$ cat src/rtl/switch_io_ctrl.sv
// rtl/switch_io_ctrl.sv - memory-mapped switch reader with sync, debounce, confirm snapshot and sticky status
module switch_io_ctrl #(
    parameter int          SW_WIDTH         = 16,
    parameter int          DEBOUNCE_CYCLES  = 20000,
    parameter logic [31:0] BASE_ADDR        = 32'hffff_fff0,
    parameter bit          LATCH_ON_CONFIRM = 1'b1
) (
    input  logic                clk,
    input  logic                rst,
    input  logic                SwitchCtrl,
    input  logic                io_write,
    input  logic [31:0]         address,
    input  logic [SW_WIDTH-1:0] switch_input,
    input  logic                confirmation,
    output logic [31:0]         data_IO_input,
    output logic                pending,
    output logic                overrun
);
    localparam int CW = $clog2(DEBOUNCE_CYCLES);
    // cnt counts matching comparisons; one more match makes DEBOUNCE_CYCLES equal samples
    localparam logic [CW-1:0] CNT_TH  = CW'(DEBOUNCE_CYCLES - 2);
    localparam logic [CW-1:0] CNT_MAX = CW'(DEBOUNCE_CYCLES - 1);

    typedef enum logic {IDLE, PRESSED} btn_state_t;

    logic [SW_WIDTH-1:0] sw_s1, sw_s2, sw_last, sw_db;
    logic [CW-1:0]       sw_cnt;
    logic                bt_s1, bt_s2, bt_last, bt_db;
    logic [CW-1:0]       bt_cnt;
    btn_state_t          btn_state;
    logic                confirm_pulse;
    logic [SW_WIDTH-1:0] snapshot, d_src;
    logic [7:0]          d_top;
    logic [31:0]         rd_value;
    logic                rd_hit, rd_data, wr_clr;

    always_ff @(posedge clk) begin
        if (rst) begin
            sw_s1   <= '0;
            sw_s2   <= '0;
            sw_last <= '0;
            sw_db   <= '0;
            sw_cnt  <= '0;
            bt_s1   <= 1'b0;
            bt_s2   <= 1'b0;
            bt_last <= 1'b0;
            bt_db   <= 1'b0;
            bt_cnt  <= '0;
        end else begin
            sw_s1   <= switch_input;
            sw_s2   <= sw_s1;
            sw_last <= sw_s2;
            if (sw_s2 != sw_last) begin
                sw_cnt <= '0;
            end else begin
                if (sw_cnt != CNT_MAX) sw_cnt <= sw_cnt + CW'(1);
                if (sw_cnt >= CNT_TH)  sw_db  <= sw_s2;
            end
            bt_s1   <= confirmation;
            bt_s2   <= bt_s1;
            bt_last <= bt_s2;
            if (bt_s2 != bt_last) begin
                bt_cnt <= '0;
            end else begin
                if (bt_cnt != CNT_MAX) bt_cnt <= bt_cnt + CW'(1);
                if (bt_cnt >= CNT_TH)  bt_db  <= bt_s2;
            end
        end
    end

    assign confirm_pulse = (btn_state == IDLE) && bt_db;
    assign d_src         = LATCH_ON_CONFIRM ? snapshot : sw_db;
    assign d_top         = d_src[SW_WIDTH-1 -: 8];

    always_comb begin
        rd_value = '0;
        rd_hit   = 1'b0;
        rd_data  = 1'b0;
        if (SwitchCtrl && !io_write) begin
            case (address)
                BASE_ADDR + 32'd1: begin rd_hit = 1'b1; rd_data = 1'b1; rd_value = 32'(d_src); end
                BASE_ADDR + 32'd3: begin rd_hit = 1'b1; rd_data = 1'b1; rd_value = {{24{d_top[7]}}, d_top}; end
                BASE_ADDR + 32'd5: begin rd_hit = 1'b1; rd_data = 1'b1; rd_value = {24'b0, d_top}; end
                BASE_ADDR + 32'd7: begin rd_hit = 1'b1; rd_data = 1'b1; rd_value = {24'b0, d_src[7:0]}; end
                BASE_ADDR + 32'd9: begin rd_hit = 1'b1; rd_value = {30'b0, overrun, pending}; end
                default: ;
            endcase
        end
    end

    assign wr_clr = SwitchCtrl && io_write && (address == BASE_ADDR + 32'd9);

    // A confirm press in the same cycle as a clear wins; overrun looks at pre-clear pending
    always_ff @(posedge clk) begin
        if (rst) begin
            btn_state     <= IDLE;
            snapshot      <= '0;
            data_IO_input <= '0;
            pending       <= 1'b0;
            overrun       <= 1'b0;
        end else begin
            case (btn_state)
                IDLE:    if (bt_db)  btn_state <= PRESSED;
                PRESSED: if (!bt_db) btn_state <= IDLE;
                default: btn_state <= IDLE;
            endcase
            if (confirm_pulse) snapshot <= sw_db;
            if (rd_hit) data_IO_input <= rd_value;
            pending <= confirm_pulse | (pending & ~(rd_data | wr_clr));
            overrun <= (confirm_pulse & pending) | (overrun & ~wr_clr);
        end
    end
endmodule

$ cat config.mk
export PLATFORM = ihp-sg13g2
export DESIGN_NAME = switch_io_ctrl
export DESIGN_NICKNAME = d
export VERILOG_FILES = /design/src/rtl/switch_io_ctrl.sv
export SDC_FILE = /design/constraint.sdc
export NUM_CORES = 1
export LEC_CHECK = 0
export ABC_CLOCK_PERIOD_IN_PS = 2510
export BUFFER_PORTS_ARGS = -buffer_cell sg13g2_buf_2
export CAP_MARGIN = 15
export CORE_AREA = 20 20 155 158
export CTS_CLUSTER_DIAMETER = 40
export DETAILED_ROUTE_END_ITERATION = 7
export DIE_AREA = 0 0 175 178
export GPL_TIMING_DRIVEN = 0
export PLACE_DENSITY = 0.86
export SYNTH_ARGS = -nofsm -noshare
export SYNTH_HDL_FRONTEND = slang
export SYNTH_SLANG_ARGS = --single-unit
$ cat constraint.sdc
create_clock -name clk -period 2.51 [get_ports clk]
set_input_delay 0.251 -clock clk [delete_from_list [all_inputs] [get_ports clk]]
set_output_delay 0.251 -clock clk [all_outputs]
set_load 0.005 [all_outputs]
* After elaboration in Yosys (flattened, before gate mapping)
Cells that the tools add are included.
Storage, ports and cells: logic and storage cells 57, output and inout port bits 34, input port bits 53, register bits 149
Operators by class: muxes and demuxes 7, add/sub/neg operators 2, bitwise gates (word level) 11, order comparisons 2, eq/ne operators 9, reductions and logical operators 11
Operator list (count):
- 32-bit == test, second input constant | 5
- 32-bit one-hot mux with 5 select lines | 1
- 32-bit 2-to-1 mux | 1
- 15-bit by 1-bit adder with 15-bit output, second input constant | 2
- 15-bit >= comparator, second input constant | 2
- 15-bit != test, second input constant | 2
- 16-bit != test | 1
- 1-bit 2-to-1 mux | 5
- 1-bit NOT | 5
- 5-bit OR reduction | 1
- 1-bit logical AND | 4
- 2-bit AND reduction | 2
- 2-bit OR reduction | 2
- 4-bit OR reduction | 1
- 1-bit bitwise AND | 3
- 1-bit bitwise OR | 3
- 1-bit logical NOT | 1
- 1-bit != test | 1

* Longest topological paths before layout
Gate-level depths: netlist of run 1.
depth in word-level cells 8, gate-level depth with buffers 8, depth with buffers taken out 5

* Worst setup path before layout of run 1
Ideal clock, no wire load.
kind input -> register, start in address[16], end reg data_IO_input[14], path slack 1310 ps, arrival time 1070 ps, library setup time 129 ps, cell stages on the path 7, cell sequence nand4_1 > nor4_2 > nand4_1 > buf_1 > buf_4 > nor2b_1 > nor3_1
On the way: word-level cells in the longest chain between the ends 4, elaborated cells on any way between the ends 10, those cells by class eq/ne: 5; mux: 4; reduce/logical: 1
RTL lines:
- from (decl) | RTL line 12 | input logic [31:0] address,
- 32-bit == test | RTL line 80 | case (address)
- 5-bit OR reduction (no line)
- 1-bit 2-to-1 mux | RTL line 80
- 1-bit 2-to-1 mux | RTL line 79 | if (SwitchCtrl && !io_write) begin
- to (signal assigned) | RTL line 108 | if (rd_hit) data_IO_input <= rd_value;
- to (decl) | RTL line 15 | output logic [31:0] data_IO_input,
Several ways; a longest one is shown, not always the timed one. A chain may end at the register's enable or synchronous reset.

* Worst setup path after layout of run 1
start reg sw_s2[8], end reg sw_db[10]
On the way: word-level cells in the longest chain between the ends 3
RTL lines:
- from (decl) | RTL line 26 | logic [SW_WIDTH-1:0] sw_s1, sw_s2, sw_last, sw_db;
- from (signal assigned) | RTL line 51 | sw_s2 <= sw_s1;
- 16-bit != test | RTL line 53 | if (sw_s2 != sw_last) begin
- 1-bit NOT (no line)
- 2-bit AND reduction (no line)
- to (signal assigned) | RTL line 57 | if (sw_cnt >= CNT_TH) sw_db <= sw_s2;
- to (decl) | RTL line 26
Every way passes these cells.

==> results of run 1 <==
metal layers:
metal | wire length, µm | vias to the layer above | GRT usage
Metal5 | 0 | - | 0
Metal4 | 629 | 0 | 0.000590
Metal3 | 7900 | 133 | 0.121
Metal2 | 10000 | 1970 | 0.221
Metal1 | - | 2446 | -
path summary, 6_finish.rpt:
kind         slack, ps   endpoint       start
min                120    overrun  SwitchCtrl
min reg2reg        260   sw_s2[9]    sw_s1[9]
max reg2reg        980  sw_db[10]    sw_s2[8]
max                980  sw_db[10]    sw_s2[8]
logic make-up after synthesis:
| family | synth area share |
|---|---|
| other | 0.000669 |
| multiplexers | 0.0351 |
| AO/OA/AOI/OAI | 0.0544 |
| buffers and inverters | 0.0403 |
| XOR/XNOR | 0.0535 |
| AND/OR/NAND/NOR | 0.211 |
| flip-flops | 0.605 |
layout by cell type, fill, tap and decap left out, drive strengths merged:
master,count
a21o,7
a21oi,42
a221oi,2
and2,7
and3,2
and4,4
buf,199
dfrbpq,134
dlygate4sd3,17
inv,12
mux2,21
nand2,59
nand2b,6
nand3,15
nand3b,2
nand4,23
nor2,25
nor2b,90
nor3,9
nor4,6
o21ai,10
or2,3
or3,1
tiehi,134
xnor2,25
xor2,15
report_power, final:
| part | switching [µW] | total (µW) | internal, µW |
|---|---|---|---|
| clock network | 581 | 1530 | 952 |
| registers | 10.2 | 2930 | 2920 |
| logic | 82.0 | 155 | 73.0 |
worst max-delay path: stages (launching register included):
cell and delay [ps]:
sg13g2_dfrbpq_1 190, sg13g2_xnor2_1 100, sg13g2_nand4_1 210, sg13g2_nor4_2 180
sg13g2_nand3_1 120, sg13g2_buf_2 140, sg13g2_buf_4 100, sg13g2_buf_1 180
sg13g2_mux2_1 180
per-stage QoR:
stage	worst slack, ps	utilization	instance area, µm²	hold slack [ps]
global route	857	0.781	13900	101
global placement	1060	0.707	12600	248
CTS	979	0.781	13900	102
detailed placement	876	0.715	12700	248
finish	977	0.781	13900	116
floorplan	1310	-	11800	246
flip-flops by register name, indices dropped and copies added (netlist names):
register / cells
bt_cnt: 15
bt_db: 1
bt_last: 1
bt_s1: 1
bt_s2: 1
btn_state: 1
d_src: 16
data_IO_input: 17
overrun: 1
pending: 1
sw_cnt: 15
sw_db: 16
sw_last: 16
sw_s1: 16
sw_s2: 16
area by class of cell:
type | instances | area [µm²] | share of cell area
plain buffers | 46 | 405 | 0.0291
tie cells | 134 | 973 | 0.0700
clock buffers | 49 | 856 | 0.0617
multi-input cells | 374 | 3840 | 0.276
flip-flops and latches | 134 | 6560 | 0.473
inverters | 6 | 32.7 | 0.00235
clock inverters | 6 | 32.7 | 0.00235
repair buffers | 121 | 1180 | 0.0853
==> impl_metrics.csv, run 1 <==
group,metric,value,unit
timing,max_fanout_violation_count,1,
floorplan,initial_utilization,0.610,
drt,detailroute.via_count,4549,
critical_path,category_of_the_critical_setup_timing_path,"reg2reg",
min_path,min_path_cells,4,
synth,yosys.cell_types.count,30,
drt,drtAntennaViolNets,0,
critical_path,end_kind,"flip-flop",
critical_path,startpoint_type,"flip-flop",
synth,synth_area_per_cell,19.3,µm²
drt,detailedRoute.firstPassIterationCount,5,
finish,area_growth,28.0,%
power,static-leakage-power,0.338,µW
timing,timing_worst_slew_pin_value,407,ps
drt,remaining_drc_errors,0,
clock_network,cts_max_level,5,
synth,synth.yosys.seq_area_share,0.605,
job,cap_violations,0,
power,post-layout-total-power,4620,µW
timing,worst_slew_margin_rel,0.838,
floorplan,die_w,175,µm
synth,most_area_consuming_cells_after_synthesis,"sg13g2_dfrbpq_1 61%, sg13g2_nor2b_1 7.5%, sg13g2_nand2_1 3.9%",
timing,timing_max_transition_violations_final,0,
global_route,total_routing_resource_utilization_after_global_routing,0.0825,
clock_network,cts.repair.resized,0,
drt,drt_iter0_markers,193,
floorplan,num_rows,35,
synth,yosys.cell_count.top_type,"sg13g2_dfrbpq_1",
global_route,vias_in_the_first_global_route,4651,
placed_design,placed_insts,798,
clock_network,clockRootBuffer,"sg13g2_buf_4",
timing,hold_viol_final,0,
synth,postSynthCellCount,561,
finish,instances_no_fill,870,
synth,yosysWarnings,1,
finish,final_antenna_diode_count,0,
clock_network,ctsHoldBuffers,17,
synth,synth_top_cell_by_area,"sg13g2_dfrbpq_1",
finish,drive_above_1_share,0.168,
synth,syn-cell-area,10800,µm²
finish,finish.net_count,919,
timing,total_neg_setup_slack,0,ps
synth,synth_seq_cells,134,
critical_path,cp.required,2810,ps
timing,min_period_over_period,0.611,
floorplan,core_area,17800,µm²
floorplan,die-area,31200,µm²
floorplan,die_y,178,µm
global_route,pin_count_of_the_biggest_net_entering_global_routing,17,
drt,post_drt_via_cell_ratio,5.23,
clock_network,postCtsSetupRepairBufs,0,
timing,worst_clock_skew,12.0,ps
critical_path,cp_max_fo,8,
synth,synth_commonest_cells,"134 x sg13g2_dfrbpq_1, 90 x sg13g2_nor2b_1, 59 x sg13g2_nand2_1, 42 x sg13g2_a21oi_1, 39 x sg13g2_buf_1",
outcome,failed_checks,"max-fanout violations",
timing,finalSetupViolCount,0,
min_path,hold_path.class,"in2reg",
critical_path,worstRegToRegCells,8,
global_route,grt-ovfl-total,0,
finish,fillers,685,
clock_network,clkTransAtPathRegs,40,ps
clock_network,clkLatencyLatePin,430,ps
placed_design,gp_congestion,0.598,
power,cellPowerDensity,333,nW/µm²
floorplan,tap_cells,0,
placed_design,buffer_ports.inserted,84,
floorplan,io_pins,87,
placed_design,place_hpwl,14000,µm
global_route,grt_first_pass_wirelength,29700,µm
drt,routed_wl,18500,µm
synth,post-synth-top-area-fraction,0.605,
clock_network,numCtsBuffers,49,
clock_network,clkSinkCount,134,
clock_network,max_root_sink_buffers,3,
timing,grt_setup_unrepaired,"no",
timing,timing.fmax,652,MHz
drt,detail_route.wl_per_cell,21.3,µm
outcome,run_status,"finished with violations",
critical_path,worstPathArrival,1830,ps
synth,yosys_most_used_dff,"sg13g2_dfrbpq_1",
timing,finalWorstPathRequiredPeriod,1530,ps
global_route,antenna_violations_before_repair,0,
clock_network,tritoncts_clock_tree,"built",
power,max-vdd-ir-drop,6.38,mV
No activity file was read; power rests on OpenSTA's default activity.
==> run 2, diff against run 1 <==
==> config.mk (replaced) <==
export PLATFORM = ihp-sg13g2
export DESIGN_NAME = switch_io_ctrl
export DESIGN_NICKNAME = d
export VERILOG_FILES = /design/src/rtl/switch_io_ctrl.sv
export SDC_FILE = /design/constraint.sdc
export NUM_CORES = 1
export LEC_CHECK = 0
export ABC_CLOCK_PERIOD_IN_PS = 1400
export BUFFER_PORTS_ARGS = -buffer_cell sg13g2_buf_2
export CAP_MARGIN = 15
export CORE_AREA = 20 20 167 170
export CTS_CLUSTER_DIAMETER = 40
export DETAILED_ROUTE_END_ITERATION = 7
export DIE_AREA = 0 0 187 190
export GPL_TIMING_DRIVEN = 0
export PLACE_DENSITY = 0.77
export SYNTH_ARGS = -nofsm -noshare
export SYNTH_HDL_FRONTEND = slang
export SYNTH_SLANG_ARGS = --single-unit
==> constraint.sdc (replaced) <==
create_clock -name clk -period 1.4 [get_ports clk]
set_input_delay 0.14 -clock clk [delete_from_list [all_inputs] [get_ports clk]]
set_output_delay 0.14 -clock clk [all_outputs]
set_load 0.005 [all_outputs]
==> run 2 against run 1 <==
Highest routed layer unchanged. Final cell count grew 0.34%. Combinational power grew 82%. Total power grew 120%. Critical path type unchanged. Count of clock-buffer cells in the layout is the same. The flow still finishes with violations (max-fanout violations). Critical endpoint is now sw_db[7]. Non-clock buffer count grew 3.
==> impl_metrics.csv, run 2 (synthesized netlist as in run 1, its figures left out) <==
group,metric,value,unit
critical_path,startpoint_type,"flip-flop",
floorplan,die_w,187,µm
timing,min_period_over_period,0.980,
drt,detailroute.via_count,4431,
placed_design,buffer_ports.inserted,84,
timing,timing_worst_slew_pin_value,397,ps
critical_path,worstRegToRegCells,8,
global_route,pin_count_of_the_biggest_net_entering_global_routing,17,
power,cellPowerDensity,702,nW/µm²
outcome,failed_checks,"max-fanout violations",
placed_design,placed_insts,798,
global_route,antenna_violations_before_repair,0,
min_path,timing.hold.worst.start,"SwitchCtrl",
clock_network,numCtsBuffers,49,
critical_path,crit_path_max_incr_delay,210,ps
floorplan,die_y,190,µm
critical_path,critPathMostFrequentCell,"sg13g2_buf_16",
critical_path,timing.critical_path.buf_inv,3,
finish,finish.net_count,922,
global_route,grt-ovfl-total,0,
critical_path,category_of_the_critical_setup_timing_path,"reg2reg",
global_route,vias_in_the_first_global_route,4613,
finish,fillers,911,
drt,remaining_drc_errors,0,
power,static-leakage-power,0.511,µW
finish,final_cell_mix,"134 x sg13g2_tiehi, 131 x sg13g2_dfrbpq_1, 90 x sg13g2_nor2b_1",
timing,hold_viol_final,0,
floorplan,num_rows,38,
drt,drt_iter0_markers,199,
job,cap_violations,0,
critical_path,cpLargestDelayFamily,"simple AND/OR/NAND/NOR gates",
min_path,hold_path.class,"in2reg",
critical_path,ff2ff_setup_slack,30,ps
clock_network,tritoncts_clock_tree,"built",
placed_design,place_hpwl,13900,µm
min_path,worstHoldEndpoint,"overrun",
finish,registers.top_by_ff_count,"data_IO_input",
finish,largest_reg_flops,17,
timing,worst_clock_skew,17.2,ps
critical_path,worstPathArrival,1610,ps
finish,total_non_filler_cell_area_in_the_finished_layout,14700,µm²
timing,finalWorstPathRequiredPeriod,1370,ps
drt,detail_route.wl_per_cell,21.4,µm
drt,drtAntennaViolNets,0,
clock_network,clockRootBuffer,"sg13g2_buf_8",
timing,max_fanout_violation_count,1,
clock_network,clkLatencyLatePin,370,ps
critical_path,worst_path_max_delay_cell,"sg13g2_nor4_2",
critical_path,cp.required,1640,ps
critical_path,timing.rr.end,"sw_db[7]",
drt,detailedRoute.firstPassIterationCount,4,
finish,multi_input_comb_area,3840,µm²
critical_path,cp_max_fo,8,
drt,post_drt_via_cell_ratio,5.08,
global_route,grt_first_pass_wirelength,29200,µm
timing,total_neg_setup_slack,0,ps
outcome,run_status,"finished with violations",
timing,finalHoldWorstSlack,56.5,ps
critical_path,critical_path.reg2reg.startpoint,"sw_s2[14]",
timing,timing.fmax,729,MHz
clock_network,clkTransAtPathRegs,20,ps
floorplan,die-area,35500,µm²
finish,ff_latch_area,6570,µm²
floorplan,io_pins,87,
clock_network,cts_max_level,5,
timing,worst_slew_margin_rel,0.842,
timing,grt_setup_unrepaired,"yes",
min_path,min_path_cells,4,
clock_network,max_root_sink_buffers,3,
timing,timing_max_transition_violations_final,0,
placed_design,postPlaceCellArea,12700,µm²
finish,postLayoutCoreUtil,0.699,
critical_path,critical_path_cell_sequence,"xnor2_1 -> nand4_1 -> nor4_2 -> nand3_1 -> buf_8 -> buf_16 -> buf_16 -> mux2_1",
clock_network,clkSinkCount,134,
timing,finalSetupViolCount,0,
placed_design,gp_congestion,0.495,
finish,mostFrequentLayoutCell,"sg13g2_tiehi",
finish,drive_above_1_share,0.179,
floorplan,initial_utilization,0.516,
finish,final_antenna_diode_count,0,
drt,routed_wl,18700,µm
power,max-vdd-ir-drop,7.11,mV
finish,area_growth,35.5,%
finish,instances_no_fill,873,
floorplan,tap_cells,0,
global_route,total_routing_resource_utilization_after_global_routing,0.0707,
floorplan,core_area,21000,µm²
critical_path,end_kind,"flip-flop",
==> run 2: worst reg2reg max path, stage by stage (launching register included) <==
cell and delay, ps:
sg13g2_dfrbpq_1 200, sg13g2_xnor2_1 100, sg13g2_nand4_1 180, sg13g2_nor4_2 210
sg13g2_nand3_1 170, sg13g2_buf_8 120, sg13g2_buf_16 70, sg13g2_buf_16 70
sg13g2_mux2_1 130
==> run 2: timing repair <==
item / in CTS / in global routing
hold buffers: 17 / 0
resized for setup: 10 / 8
setup buffers: 1 / 3
pin swaps: 3 / 6
endpoints found under the setup margin: 16 / 26
endpoints found under the hold margin: 17 / 0
==> run 2: layer usage <==
layer	global-route usage	wire, µm	part of all wire	vias to the layer above
Metal5	0	0	0	-
Metal4	0	345	0.018	0
Metal3	0.109	8020	0.43	72
Metal2	0.180	10400	0.55	1902
Metal1	-	-	-	2457
==> run 2: worst max path at each step <==
stage / from / to / slack, ps / depth (start not counted)
2_1_floorplan: sw_s2[0] / sw_db[10] / 250 / 7
3_3_place_gp: sw_s2[0] / sw_db[5] / 30 / 7
3_5_place_dp: sw_s2[5] / sw_db[8] / -160 / 8
4_1_cts: sw_last[4] / sw_db[7] / -10 / 8
5_1_grt: sw_s2[15] / sw_db[7] / -60 / 8
6_report: sw_s2[14] / sw_db[7] / 30 / 8
==> run 2: power by group <==
group | internal, µW | switching (µW) | total (µW)
combinational | 135 | 147 | 282
sequential | 5260 | 18.9 | 5280
clock | 3390 | 1360 | 4750
==> run 2: area by class of cell <==
cell class                 instances  share of cell area
sequential                       134               0.447
multi-input combinational        374               0.261
clock buffer                      49               0.102
timing repair buffer             125              0.0871
tie                              134              0.0662
buffer                            45              0.0312
clock inverter                     6             0.00222
inverter                           6             0.00222
==> run 2: per-stage QoR <==
step	power [µW]	setup slack, ps
2_1_floorplan	5460	251
3_3_place_gp	5540	32.1
3_5_place_dp	5550	-162
4_1_cts	10400	-11.5
5_1_grt	10600	-61.0
6_report	10300	27.4
==> run 3, diff against run 2 <==
--- a/config.mk
+++ b/config.mk
@@ -8,12 +8,12 @@
 export ABC_CLOCK_PERIOD_IN_PS = 1400
 export BUFFER_PORTS_ARGS = -buffer_cell sg13g2_buf_2
 export CAP_MARGIN = 15
-export CORE_AREA = 20 20 167 170
+export CORE_AREA = 20 20 145 197
 export CTS_CLUSTER_DIAMETER = 40
 export DETAILED_ROUTE_END_ITERATION = 7
-export DIE_AREA = 0 0 187 190
+export DIE_AREA = 0 0 165 217
 export GPL_TIMING_DRIVEN = 0
-export PLACE_DENSITY = 0.77
+export PLACE_DENSITY = 0.76
 export SYNTH_ARGS = -nofsm -noshare
 export SYNTH_HDL_FRONTEND = slang
 export SYNTH_SLANG_ARGS = --single-unit
==> run 3 against run 2 <==
The run still ends with max-fanout violations unresolved. Hold slack improved by 19 ps. Sequential share of layout area increased by 0.15 points. Routed wire length increased by 3.4%. Register-to-register slack improved by 40 ps. Total power increased by 0.13%. Core utilization decreased by 2.4 points.
==> impl_metrics.csv, run 3 (synthesized netlist as in run 1, its figures left out) <==
group,metric,value,unit
timing,timing_max_transition_violations_final,0,
finish,area_growth,35.0,%
clock_network,max_root_sink_buffers,3,
drt,detail_route.wl_per_cell,22.2,µm
critical_path,worstPathArrival,1570,ps
floorplan,die_w,165,µm
critical_path,cp_max_fo,8,
critical_path,worst_path_max_delay_cell,"sg13g2_nor4_2",
timing,hold_viol_final,0,
drt,drt_iter0_markers,207,
min_path,worstHoldEndpoint,"overrun",
finish,final_antenna_diode_count,0,
clock_network,clkSinkCount,134,
finish,finish.net_count,922,
timing,timing_worst_slew_pin_value,410,ps
finish,final_cell_mix,"134 x sg13g2_tiehi, 131 x sg13g2_dfrbpq_1, 90 x sg13g2_nor2b_1",
job,cap_violations,0,
floorplan,core_area,21700,µm²
power,cellPowerDensity,705,nW/µm²
critical_path,crit_path_max_incr_delay,220,ps
clock_network,clkTransAtPathRegs,20,ps
floorplan,die-area,35800,µm²
min_path,hold_path.class,"in2reg",
power,static-leakage-power,0.548,µW
finish,largest_reg_flops,17,
drt,routed_wl,19400,µm
drt,detailedRoute.firstPassIterationCount,4,
timing,worst_clock_skew,5.10,ps
critical_path,timing.rr.end,"sw_db[5]",
clock_network,clkLatencyLatePin,360,ps
floorplan,io_pins,87,
floorplan,die_y,217,µm
outcome,run_status,"finished with violations",
floorplan,tap_cells,0,
finish,multi_input_comb_area,3840,µm²
drt,wire_length_on_metal2,11300,µm
clock_network,cts_max_level,5,
floorplan,num_rows,46,
timing,timing.fmax,752,MHz
drt,detailroute.wirelength.metal4,936,µm
drt,routed.top_layer,"Metal4",
drt,post_drt_via_cell_ratio,5.20,
critical_path,cp.required,1640,ps
min_path,timing.hold.worst.start,"SwitchCtrl",
finish,total_non_filler_cell_area_in_the_finished_layout,14600,µm²
drt,drtAntennaViolNets,0,
finish,ff_latch_area,6570,µm²
floorplan,initial_utilization,0.500,
critical_path,category_of_the_critical_setup_timing_path,"reg2reg",
timing,min_period_over_period,0.949,
drt,metal3_length,7080,µm
timing,finalWorstPathRequiredPeriod,1330,ps
global_route,vias_in_the_first_global_route,4645,
finish,fillers,997,
timing,grt_setup_unrepaired,"yes",
critical_path,critical_path.reg2reg.startpoint,"sw_s2[12]",
critical_path,ff2ff_setup_slack,70,ps
global_route,pin_count_of_the_biggest_net_entering_global_routing,17,
critical_path,worstRegToRegCells,8,
timing,finalSetupViolCount,0,
timing,max_fanout_violation_count,1,
clock_network,clockRootBuffer,"sg13g2_buf_8",
placed_design,postPlaceCellArea,12700,µm²
finish,mostFrequentLayoutCell,"sg13g2_tiehi",
timing,total_neg_setup_slack,0,ps
global_route,antenna_violations_before_repair,0,
min_path,min_path_cells,4,
clock_network,numCtsBuffers,49,
power,max-vdd-ir-drop,4.77,mV
drt,detailroute.via_count,4536,
drt,remaining_drc_errors,0,
placed_design,gp_congestion,0.508,
critical_path,startpoint_type,"flip-flop",
timing,worst_slew_margin_rel,0.837,
global_route,total_routing_resource_utilization_after_global_routing,0.0752,
placed_design,buffer_ports.inserted,84,
global_route,grt-ovfl-total,0,
placed_design,place_hpwl,14700,µm
clock_network,tritoncts_clock_tree,"built",
critical_path,end_kind,"flip-flop",
critical_path,critical_path_cell_sequence,"xnor2_1 -> nand4_1 -> nor4_2 -> nand3_1 -> buf_4 -> buf_8 -> buf_16 -> mux2_1",
finish,registers.top_by_ff_count,"data_IO_input",
outcome,failed_checks,"max-fanout violations",
global_route,grt_first_pass_wirelength,30700,µm
finish,drive_above_1_share,0.178,
[run 3: what timing repair did]
action | in CTS | in global routing
gates resized for setup | 4 | 9
hold buffers | 17 | 0
endpoints found under the setup margin | 16 | 25
setup buffers | 1 | 2
pin swaps | 3 | 7
endpoints found under the hold margin | 17 | 0
[run 3: where the power goes]
group / switching, µW / internal, µW / total [µW]
sequential: 18.1 / 5260 / 5280
clock: 1380 / 3390 / 4770
combinational: 150 / 133 / 283
[run 3: layout make-up]
type | count | share of cell area
Clock inverter | 6 | 0.00223
Timing Repair Buffer | 124 | 0.0869
Buffer | 46 | 0.0288
Inverter | 6 | 0.00223
Tie cell | 134 | 0.0664
Multi-Input combinational cell | 374 | 0.262
Clock buffer | 49 | 0.103
Sequential cell | 134 | 0.449
[run 3: per-stage QoR]
stage	power (µW)	hold WS, ps	worst slack, ps	instances	util
after global routing	10600	77.6	-7.60	873	0.675
final	10300	75.5	70.9	873	0.675
after detailed placement	5560	249	-184	798	0.586
after CTS	10400	57.5	14.6	871	0.671
after global placement	5540	248	70.3	778	0.579
after floorplan	5460	230	251	694	-
[run 3: worst max-delay path: cells and delay by family (launching register included)]
kind / cells / cell delay [ps]
xor+xnor: 1 / 90
buf+inv: 3 / 260
flops: 1 / 180
mux: 1 / 140
simple gates: 3 / 540
[run 3: layer usage]
layer,GRT usage,up-vias
Metal1,-,2459
Metal2,0.211,1960
Metal3,0.0959,117
Metal4,0.00528,0
Metal5,0,-
[run 3: worst max-delay path by stage]
stage,startpoint,end,slack (ps),cells after the start
2_1_floorplan,sw_s2[0],sw_db[10],250,7
3_3_place_gp,sw_s2[12],sw_db[7],70,7
3_5_place_dp,rst,bt_last,-180,8
4_1_cts,sw_s2[2],sw_db[8],10,8
5_1_grt,sw_s2[12],sw_db[5],-8,8
6_report,sw_s2[12],sw_db[5],70,8
